File: config.mk
export PLATFORM = ihp-sg13g2
export DESIGN_NAME = simon_seq_ctrl
export DESIGN_NICKNAME = d
export VERILOG_FILES = /design/src/rtl/simon_pkg.sv /design/src/rtl/simon_lfsr.sv /design/src/rtl/simon_seq_ctrl.sv
export SDC_FILE = /design/constraint.sdc
export NUM_CORES = 1
export LEC_CHECK = 0
export BUFFER_PORTS_ARGS = -buffer_cell sg13g2_buf_2
export CAP_MARGIN = 40
export CORE_MARGIN = 20
export CORE_UTILIZATION = 40
export DETAILED_ROUTE_END_ITERATION = 8
export GPL_TIMING_DRIVEN = 1
export MAX_ROUTING_LAYER = Metal4
export PLACE_DENSITY_LB_ADDON = 0.25
export SYNTH_ARGS = -nofsm -noshare
export SYNTH_HDL_FRONTEND = slang
export SYNTH_HIERARCHICAL = 1
export SYNTH_SLANG_ARGS = --single-unit
File: constraint.sdc
create_clock -name clk -period 4 [get_ports clk]
set_input_delay 0.4 -clock clk [delete_from_list [all_inputs] [get_ports clk]]
set_output_delay 0.4 -clock clk [all_outputs]
set_load 0.03 [all_outputs]
File: src/rtl/simon_pkg.sv
// simon_pkg: shared types, LFSR taps and colour decoding for the Simon sequencer.
package simon_pkg;
   typedef enum logic [2:0] {IDLE, PLAY_INIT, SHOW_ON, SHOW_OFF, INPUT_INIT, INPUT, WIN, LOSE} state_t;
   localparam logic [31:0] LFSR_TAPS = 32'h8020_0003;
   typedef logic [1:0] colour_t;
   function automatic logic [3:0] colour_to_led(colour_t c);
      return 4'b0001 << c;
   endfunction
endpackage

File: src/rtl/simon_lfsr.sv
// simon_lfsr: 32-bit Galois LFSR producing the colour sequence; a zero load becomes 1.
module simon_lfsr
   import simon_pkg::*;
(
   input  logic        clk,
   input  logic        reset,
   input  logic        load,
   input  logic [31:0] value,
   input  logic        adv,
   output colour_t     colour
);
   logic [31:0] q_q, q_d;
   always_comb begin
      q_d = load ? ((value == 32'h0) ? 32'h1 : value)
          : adv  ? ((q_q >> 1) ^ (q_q[0] ? LFSR_TAPS : 32'h0))
          : q_q;
   end
   always_ff @(posedge clk) begin
      if (!reset) q_q <= 32'h1;
      else        q_q <= q_d;
   end
   assign colour = q_q[1:0];
endmodule

File: src/rtl/simon_seq_ctrl.sv
// simon_seq_ctrl: Simon game sequencer; plays the growing colour sequence and checks presses.
module simon_seq_ctrl
   import simon_pkg::*;
#(
   parameter int ON_CYCLES      = 12_500_000,
   parameter int OFF_CYCLES     = 6_250_000,
   parameter int TIMEOUT_CYCLES = 250_000_000,
   parameter int MAX_ROUNDS     = 32
)(
   input  logic        clk,
   input  logic        reset,
   input  logic        start,
   input  logic [31:0] seed,
   input  logic [3:0]  btn,
   output logic        rst_seedgen,
   output logic [3:0]  led,
   output logic        busy,
   output logic [5:0]  round,
   output logic        win,
   output logic        lose
);
   localparam int MAX_A = (ON_CYCLES > OFF_CYCLES) ? ON_CYCLES : OFF_CYCLES;
   localparam int MAXC  = (MAX_A > TIMEOUT_CYCLES) ? MAX_A : TIMEOUT_CYCLES;
   localparam int TW    = (MAXC > 1) ? $clog2(MAXC) : 1;

   state_t        state_q, state_d;
   logic [31:0]   seed_q, seed_d;
   logic [5:0]    round_q, round_d, step_q, step_d;
   logic [TW-1:0] timer_q, timer_d;
   logic [3:0]    led_q, led_d;
   logic          busy_q, busy_d, win_q, win_d, lose_q, lose_d, rsg_q, rsg_d;
   logic          lfsr_load, lfsr_adv;
   colour_t       colour;
   logic [3:0]    exp_led;

   simon_lfsr u_lfsr (
      .clk    (clk),
      .reset  (reset),
      .load   (lfsr_load),
      .value  (seed_q),
      .adv    (lfsr_adv),
      .colour (colour)
   );

   assign exp_led = colour_to_led(colour);

   always_comb begin
      state_d   = state_q;
      seed_d    = seed_q;
      round_d   = round_q;
      step_d    = step_q;
      timer_d   = timer_q;
      lfsr_load = 1'b0;
      lfsr_adv  = 1'b0;
      case (state_q)
         IDLE: if (start) begin
            seed_d  = seed;
            round_d = 6'd1;
            state_d = PLAY_INIT;
         end
         PLAY_INIT, INPUT_INIT: begin
            lfsr_load = 1'b1;
            step_d    = 6'd0;
            timer_d   = '0;
            state_d   = (state_q == PLAY_INIT) ? SHOW_ON : INPUT;
         end
         SHOW_ON: begin
            timer_d = (timer_q == TW'(ON_CYCLES - 1)) ? '0 : timer_q + 1'b1;
            state_d = (timer_q == TW'(ON_CYCLES - 1)) ? SHOW_OFF : SHOW_ON;
         end
         SHOW_OFF: if (timer_q == TW'(OFF_CYCLES - 1)) begin
            timer_d  = '0;
            lfsr_adv = 1'b1;
            step_d   = step_q + 6'd1;
            state_d  = (step_d == round_q) ? INPUT_INIT : SHOW_ON;
         end else timer_d = timer_q + 1'b1;
         // exp_led is one-hot, so equality also rejects multi-bit presses
         INPUT: if (btn != 4'b0) begin
            if (btn == exp_led) begin
               lfsr_adv = 1'b1;
               step_d   = step_q + 6'd1;
               timer_d  = '0;
               if (step_d == round_q) begin
                  state_d = (round_q == 6'(MAX_ROUNDS)) ? WIN : PLAY_INIT;
                  round_d = (round_q == 6'(MAX_ROUNDS)) ? round_q : round_q + 6'd1;
               end
            end else state_d = LOSE;
         end else if (timer_q == TW'(TIMEOUT_CYCLES - 1)) state_d = LOSE;
         else timer_d = timer_q + 1'b1;
         default: state_d = IDLE;
      endcase
   end

   // outputs are registered from the current state, so they trail it by one cycle
   always_comb begin
      led_d  = (state_q == SHOW_ON) ? exp_led : 4'b0;
      busy_d = state_q != IDLE;
      win_d  = state_q == WIN;
      lose_d = state_q == LOSE;
      rsg_d  = (state_q == PLAY_INIT) && (round_q == 6'd1);
   end

   always_ff @(posedge clk) begin
      if (!reset) begin
         state_q <= IDLE;
         seed_q  <= 32'h0;
         round_q <= 6'd0;
         step_q  <= 6'd0;
         timer_q <= '0;
         led_q   <= 4'b0;
         busy_q  <= 1'b0;
         win_q   <= 1'b0;
         lose_q  <= 1'b0;
         rsg_q   <= 1'b0;
      end else begin
         state_q <= state_d;
         seed_q  <= seed_d;
         round_q <= round_d;
         step_q  <= step_d;
         timer_q <= timer_d;
         led_q   <= led_d;
         busy_q  <= busy_d;
         win_q   <= win_d;
         lose_q  <= lose_d;
         rsg_q   <= rsg_d;
      end
   end

   assign rst_seedgen = rsg_q;
   assign led         = led_q;
   assign busy        = busy_q;
   assign round       = round_q;
   assign win         = win_q;
   assign lose        = lose_q;
endmodule

==> run metrics, run 1 <==
RSZ-0062 raised after global routing no; sequential power share 45.7%; clock sinks about 120; Yosys reg bits roughly 120; Final Max Slew Viols 0; clock tree buffer depth 3; n_taps 0; Total Die Area 44800 um^2; Syn Inst Count 762; cell mode on critical path buf_1; largest net degree at the start of global routing 17; vias per std cell 5.59; library cells used by synthesis 31; die span in y 212 um; commonest non-fill, non-tap cells in the layout dfrbpq_1, tiehi, nand2_1; fin crit share between 50% and 60%; count of buffer and inverter cells on the critical path 4; post-route minimum period between 2 and 2.5 ns; Top Ports 53; First-pass DRT Iterations 4; dominant cells by area after synthesis dfrbpq_1, a21oi_1, nand2_1; yosys warns 4; dpl ws 1.72 ns; part of the power in combinational logic 9.3%; Worst path max stage delay 0.35 ns; initial antenna violation count 0; Die W 212 um; Setup TNS 0 ns; Antenna diodes 0; PortBufs between 50 and 60; fmax 450 MHz; cell area after synthesis 11800 um^2; Post-Layout Cell Count roughly 980; cell accounting for the most synthesized area dfrbpq_1; total grt overflow 0; gpl congestion 0.570; postcts setup bufs 0; Int Pwr between 2 and 3 mW; Root Buffer Master buf_8; Avg WL per Cell ~23 um; final setup fails 0; first-pass GRT wire length 35300 um; H-tree depth 5; Vias 5487; Worst-Margin Slew 0.431 ns; vias in the first global route roughly 5600; P_leak 941 nW; Final Skew about 0.019 ns; post-synth top area share 47.7%; Min Hold Slack 0.208 ns; Max Cap Viol 0; drt initial violations 214; ys flop type dfrbpq_1; Area Overhead vs Synth 22.1%; Final Hold Vio Count 0; GRT Total Usage 9.34%; # rows 44; failing checks fanout limit; Critical Path AT 2.47 ns; Clock Power Share 44.9%; Peak VDD IR 11800 uV; worst-path cell with the longest stage delay o21ai_1; Pwr Density 256 nW/um^2; status finished, violations left; CTS tree done; sequential share of the synthesized area 47.7%; Clock transition at path regs 0.02 ns; layout net count roughly 1000; DR DRC count 0; Sw Ratio 19.7%; DP HPWL 16900 um; CP startpoint kind flip-flop; Initial Util 41.4%; crit-path max FO 8; Antenna Violating Nets Remaining 0; worst-path cell chain buf_1 > nor2b_1 > a22oi_1 > o21ai_1 > and2_1 > nand2b_1 > buf_1 > buf_1 > buf_1 > a21oi_1 > o21ai_1 > and2_1; CP required between 4 and 5 ns; number of buffers created by CTS just under 50; clock latency on the worst-skew pair about 0.38 ns; Avg Cell Area, Syn 15.5 um^2; core footprint around 29000 um^2; CTS resizes 0; layout cell share with drive strength beyond 1 11.1%; P_sw 727 uW; Hold Path Class input port to flip-flop; setup ws final 1.78 ns; DRT Wirelength 22100 um; Cells after DPL 920; CP delay by family, top buffers and inverters; Worst Setup End Kind flip-flop; pins over their fanout limit 1; hold_buf cts 0; critical path class flip-flop to flip-flop; relative slew slack approximately 83%
[cell families after synthesis]
kind of cell / share of synthesized area (%)
compound gates: 12.0
buf+inv: 6.81
mux: 0.923
other cells: 0.123
simple gates: 28.1
flops: 47.7
xor+xnor: 4.31
[flip-flops by register name (all words and copies together) (netlist names), 3 cells and up]
register / cells
seed_q: 32
u_lfsr/q_q: 32
timer_q: 28
round: 6
step_q: 6
led: 4
state_q: 3
[synth_stat cells (7+ instances only)]
cell type and number:
dfrbpq_1 115, nand2_1 86, a21oi_1 79, o21ai_1 58, nor2_1 53, nor2b_1 43
and2_1 42, nand3_1 40, buf_1 39, xnor2_1 29, inv_1 21, nor3_1 21
nor4_1 18, buf_2 15, nand4_1 14, and4_1 9, buf_8 9, nand2b_1 9
nor4_2 7, or2_1 7
[cell type report]
cell class / instances / area (um^2)
Tie cell: 115 / 835
Sequential cell: 115 / 5630
Clock inverter: 13 / 70.8
Inverter: 21 / 114
Clock buffer: 49 / 1500
Timing Repair Buffer: 112 / 907
Fill cell: 1704 / 14100
Multi-Input combinational cell: 557 / 5350
[layer usage]
| metal | wire length (um) | vias to the layer above | global-route usage, % |
|---|---|---|---|
| Metal2 | 12700 | 2400 | 17.7 |
| Metal1 | - | 3000 | - |
| Metal5 | 0 | - | - |
| Metal4 | 463 | 0 | 0 |
| Metal3 | 8920 | 87 | 10.1 |
[power groups by stage]
stage                     Clock [mW]  Sequential, mW  Combinational, mW
final                           1.66            1.69              0.345
after global routing            1.74            1.70              0.387
after floorplan                    0            1.69              0.258
after detailed placement           0            1.70              0.344
after CTS                       1.68            1.69              0.345
after global placement             0            1.70              0.342
[worst register-to-register path: stages, from the launching register on]
cell	delay (ns)
dfrbpq_1	0.24
buf_1	0.15
nor2b_1	0.12
a22oi_1	0.06
o21ai_1	0.35
and2_1	0.18
nand2b_1	0.17
buf_1	0.18
buf_1	0.18
buf_1	0.18
a21oi_1	0.10
o21ai_1	0.09
and2_1	0.10
[stage by stage]
| step | total power [mW] | utilization, % | instance area [um^2] |
|---|---|---|---|
| after global placement | 2.04 | 45.0 | 12800 |
| after CTS | 3.72 | 50.6 | 14400 |
| final | 3.69 | 50.6 | 14400 |
| after detailed placement | 2.05 | 45.0 | 12800 |
| after floorplan | 1.95 | - | 12600 |
| after global routing | 3.83 | 50.6 | 14400 |
[worst paths after layout]
| check | endpoint | slack [ns] | startpoint | cells past startpoint |
|---|---|---|---|---|
| worst max-delay path | u_lfsr/q_q[28] | 1.78 | u_lfsr/q_q[1] | 12 |
| worst max register to register | u_lfsr/q_q[28] | 1.78 | u_lfsr/q_q[1] | 12 |
| worst min-delay path | seed_q[10] | 0.21 | seed[10] | 3 |
| worst min register to register | seed_q[24] | 0.32 | seed_q[24] | 2 |
(Power assumes the default switching activity.)
==> run 2: changes to the inputs <==
- clock period: 4 -> 1.9 ns (I/O delays scaled with it)
==> run 2 against run 1 <==
Net effect:
- the flow still finishes with violations (fanout limit)
- first-iteration DRC count grew 20%
- via count grew 4.8%
- non-clock buffer count grew 48
- utilization grew 2.3 points
- die area is the same
- setup slack lost 1.6 ns
- clock skew shrank 0.013 ns
- global-route usage grew 0.29 points
- sequential share of layout area shrank 1.7 points
- worst hold slack lost 0.19 ns
- sequential power grew 110%
- power grew 110%
==> run metrics, run 2 (synthesized netlist as in run 1, its figures left out) <==
fmax 578 MHz; Antenna diodes 0; status finished, violations left; dpl ws approximately 0.14 ns; RSZ-0062 raised after global routing no; n_taps 0; number of buffers created by CTS 49; Avg WL per Cell 22.0 um; total grt overflow 0; Top Ports 53; final setup fails 0; Max Cap Viol 0; initial antenna violation count 0; DR DRC count 0; First-pass DRT Iterations 4; CP startpoint kind flip-flop; failing checks fanout limit; Total Die Area 44800 um^2; reg2reg path depth 10; Top Registers seed_q: 32 flops, u_lfsr/q_q: 32 flops, timer_q: 28 flops; Post-Layout Cell Count 1030; fin crit share 91.1%; Antenna Violating Nets Remaining 0; Final Instance Area between 15000 and 20000 um^2; Peak VDD IR 7750 uV; first-pass GRT wire length 36200 um; Metal3 WL post-DR 9360 um; Vias roughly 5800; drt initial violations 257; P_leak 924 nW; clock tree buffer depth 3; Worst-Margin Slew between 0.3 and 0.4 ns; Final Max Slew Viols 0; part of the power in combinational logic 10.0%; post-route Metal2 wirelength approximately 13000 um; Final Skew 0.00661 ns; DP HPWL between 15000 and 20000 um; DRT Wirelength 22700 um; layout cell share with drive strength beyond 1 10.9%; P_sw 1.54 mW; largest net degree at the start of global routing 17; Root Buffer Master buf_8; vias in the first global route 5907; hold path cells 3; CTS tree done; relative slew slack 87.0%; Int Pwr roughly 6.3 mW; die span in y about 210 um; critical path class flip-flop to flip-flop; sequential power share approximately 45%; final core utilization 52.8%; Die W 212 um; core footprint approximately 29000 um^2; total power approximately 7.8 mW; H-tree depth 5; Sw Ratio 19.7%; multi-input logic area 5360 um^2; Metal4 WL 483 um; DP Area roughly 13000 um^2; CP required 2.15 ns; Setup TNS 0 ns; Critical Path AT 1.98 ns; post-route minimum period 1.73 ns; Cells after DPL 937; Clock Power Share 44.6%; gpl congestion 0.572; crit-path max FO 8; Min Hold Slack 0.0213 ns; layout net count 1058; commonest non-fill, non-tap cells in the layout dfrbpq_1, tiehi, nand2_1; Hold Path Class input port to flip-flop; GRT Total Usage around 9.6%; Final Hold Vio Count 0; Initial Util 41.4%; Area Overhead vs Synth 27.6%; clock latency on the worst-skew pair 0.37 ns; filler cell count 1616; pins over their fanout limit 1; postcts setup bufs 0; FF+latch area 5630 um^2; PortBufs 52; vias per std cell 5.59; # rows between 40 and 50; Pwr Density 520 nW/um^2; Clock transition at path regs 0.02 ns; Worst Setup End Kind flip-flop; clock sinks 115; setup ws final between 0.15 and 0.2 ns
## run 2: final timing paths
| kind | from | endpoint | slack (ns) |
|---|---|---|---|
| min | seed[2] | seed_q[2] | 0.02 |
| min reg2reg | step_q[5] | step_q[5] | 0.32 |
| max reg2reg | timer_q[1] | u_lfsr/q_q[25] | 0.17 |
| max | timer_q[1] | u_lfsr/q_q[25] | 0.17 |
## run 2: layout make-up
cell class,instances,area share (%)
inverters,21,0.759
multi-input cells,557,35.6
clock inverters,13,0.470
repair buffers,160,10.2
tie cells,115,5.54
clock buffers,49,9.99
flip-flops and latches,115,37.4
## run 2: power by group through the flow
stage	combinational [mW]	sequential [mW]	clock [mW]
finish	0.784	3.55	3.50
global route	0.885	3.57	3.68
CTS	0.782	3.55	3.53
detailed placement	0.739	3.58	0
global placement	0.739	3.58	0
floorplan	0.543	3.56	0
## run 2: critical path, stage by stage (launching register included)
cell,delay (ns)
dfrbpq_1,0.21
nand4_1,0.20
nor4_2,0.22
nand4_1,0.14
nand2b_1,0.11
nand2b_1,0.08
buf_1,0.16
buf_1,0.18
a21oi_1,0.10
o21ai_1,0.11
and2_1,0.10
## run 2: routing by layer
layer | vias to the layer above | GRT usage [%] | part of all wire (%)
Metal1 | 3092 | - | -
Metal2 | 2577 | 17.9 | 57
Metal3 | 84 | 10.5 | 41
Metal4 | 0 | 0.178 | 2.1
Metal5 | - | - | 0
## run 2: what timing repair did
| item | 4_1_cts | 5_1_grt |
|---|---|---|
| gates resized for setup | 0 | 1 |
| hold buffers | 31 | 0 |
| endpoints found under the hold margin | 31 | 0 |
| endpoints found under the setup margin | 0 | 14 |
==> run 3: changes to the inputs <==
- clock period: 1.9 -> 1.6 ns (I/O delays scaled with it)
==> run 3 against run 2 <==
Net effect:
- setup slack got worse by 0.13 ns
- sequential cell count unchanged
- register-to-register slack worse by 0.13 ns
- non-clock buffer count is 48 higher
- via count shrank 0.89%
- final area grew 6.6%
- sequential share of layout area fell by 2.3 points
- clock power grew 18%
- die area unchanged
- global-route usage is 0.10 points higher
- sequential power grew 19%
- power up 20%
- the flow still finishes with violations (fanout limit)
==> run metrics, run 3 (synthesized netlist as in run 1, its figures left out) <==
Final Max Slew Viols 0; Hold Path Class input port to flip-flop; Metal2 Use GR 18.3%; total grt overflow 0; drt initial violations 209; DP Area 13400 um^2; Top Registers seed_q: 32 flops, u_lfsr/q_q: 32 flops, timer_q: 28 flops; clock sinks 115; Area Overhead vs Synth 36.0%; first-pass GRT wire length 36500 um; most common cell after layout, fill and taps aside tiehi; Avg WL per Cell 21.6 um; Antenna Violating Nets Remaining 0; Root Buffer Master buf_8; P_leak 879 nW; critical path class flip-flop to flip-flop; First-pass DRT Iterations 4; largest net degree at the start of global routing 17; crit-path max FO 8; Clock transition at path regs 0.02 ns; Worst-Margin Slew ~0.29 ns; CTS tree done; clock latency on the worst-skew pair 0.37 ns; most used routing layer Metal2; RSZ-0062 raised after global routing yes; worst-path cell chain nand4_1 > nor4_2 > nand4_1 > nand2b_1 > nand2b_2 > buf_8 > buf_8 > buf_16 > a21oi_2 > o21ai_1 > and2_1; die span in y 212 um; Worst Setup End Kind flip-flop; n_taps 0; H-tree depth 5; final setup fails 0; Pwr Density 586 nW/um^2; Worst path max stage delay 0.21 ns; Metal4 Use GR 0%; PortBufs between 50 and 60; core footprint approximately 29000 um^2; fin crit share a little over nine tenths; DP HPWL 17400 um; vias in the first global route 5871; Metal3 Use GR 10.6%; commonest non-fill, non-tap cells in the layout tiehi, dfrbpq_1, nand2_1; count of buffer and inverter cells on the critical path 3; Initial Util 41.4%; final core utilization between 50% and 60%; vias per std cell 5.29; Peak VDD IR 12700 uV; clock tree buffer depth 3; Critical Path AT 1.81 ns; DRT Wirelength 23200 um; Final Skew ~0.0074 ns; post-route minimum period 1.56 ns; # rows 44; failing checks fanout limit; Vias 5702; Die W 212 um; gpl congestion ~0.57; Final Hold Vio Count 0; Total Die Area 44800 um^2; Antenna diodes 0; Top Ports 53; Max Cap Viol 0; CP required 1.85 ns; GRT Total Usage 9.73%; worst-path cell with the longest stage delay nor4_2; filler cell count between 1500 and 2000; layout net count 1106; CP startpoint kind flip-flop; number of buffers created by CTS 49; DR DRC count 0; relative slew slack roughly 89%; status finished, violations left; Setup TNS 0 ns; fmax 643 MHz; initial antenna violation count 0; CP delay by family, top simple AND/OR/NAND/NOR gates; pins over their fanout limit 1; Final Instance Area 16000 um^2; layout cell share with drive strength beyond 1 17.7%
run 3: worst paths after layout:
kind              slack (ns)  cells past startpoint  startpoint             end
hold reg to reg         0.32                      2  seed_q[25]      seed_q[25]
hold / removal          0.15                      3       reset          led[2]
setup reg to reg        0.04                     11  timer_q[1]  u_lfsr/q_q[13]
setup / recovery        0.04                     11  timer_q[1]  u_lfsr/q_q[13]
run 3: area by class of cell:
cell class / instances / area, um^2 / share of cell area [%]
Clock buffer: 49 / 1500 / 9.37
Clock inverter: 13 / 70.8 / 0.441
Inverter: 21 / 114 / 0.712
Multi-Input combinational cell: 557 / 5550 / 34.6
Sequential cell: 115 / 5640 / 35.2
Tie cell: 115 / 835 / 5.20
Timing Repair Buffer: 208 / 2340 / 14.6
run 3: per-layer routing:
layer | routed length (um) | vias to the layer above
Metal3 | 9480 | 41
Metal5 | 0 | -
Metal1 | - | 3198
Metal2 | 13600 | 2463
Metal4 | 204 | 0
run 3: what timing repair did:
action                                  CTS  global route
endpoints found under the setup margin   24            73
hold buffers                             32             0
setup buffers                             8            10
pin swaps                                 4            27
gates resized for setup                   8            66
endpoints found under the hold margin    32             0
run 3: per-stage QoR:
| step | instances | hold WS [ns] | total power, mW | setup slack (ns) |
|---|---|---|---|---|
| after floorplan | 875 | 0.269 | 4.87 | -0.00299 |
| after global placement | 968 | 0.307 | 5.20 | 0.00155 |
| after detailed placement | 969 | 0.314 | 5.20 | -0.201 |
| after CTS | 1071 | 0.132 | 9.41 | -0.00455 |
| after global routing | 1078 | 0.152 | 9.73 | -0.0664 |
| final | 1078 | 0.150 | 9.40 | 0.0444 |
run 3: where the power goes:
part | switching (mW) | total [mW] | internal [mW]
Combinational | 0.589 | 1.04 | 0.448
Clock | 1.16 | 4.14 | 2.98
Sequential | 0.0976 | 4.23 | 4.13
Total | 1.84 | 9.40 | 7.56
run 3: worst min-delay path, stage by stage:
cell and delay (ns):
buf_2 0.09, and2_1 0.13, and4_1 0.11
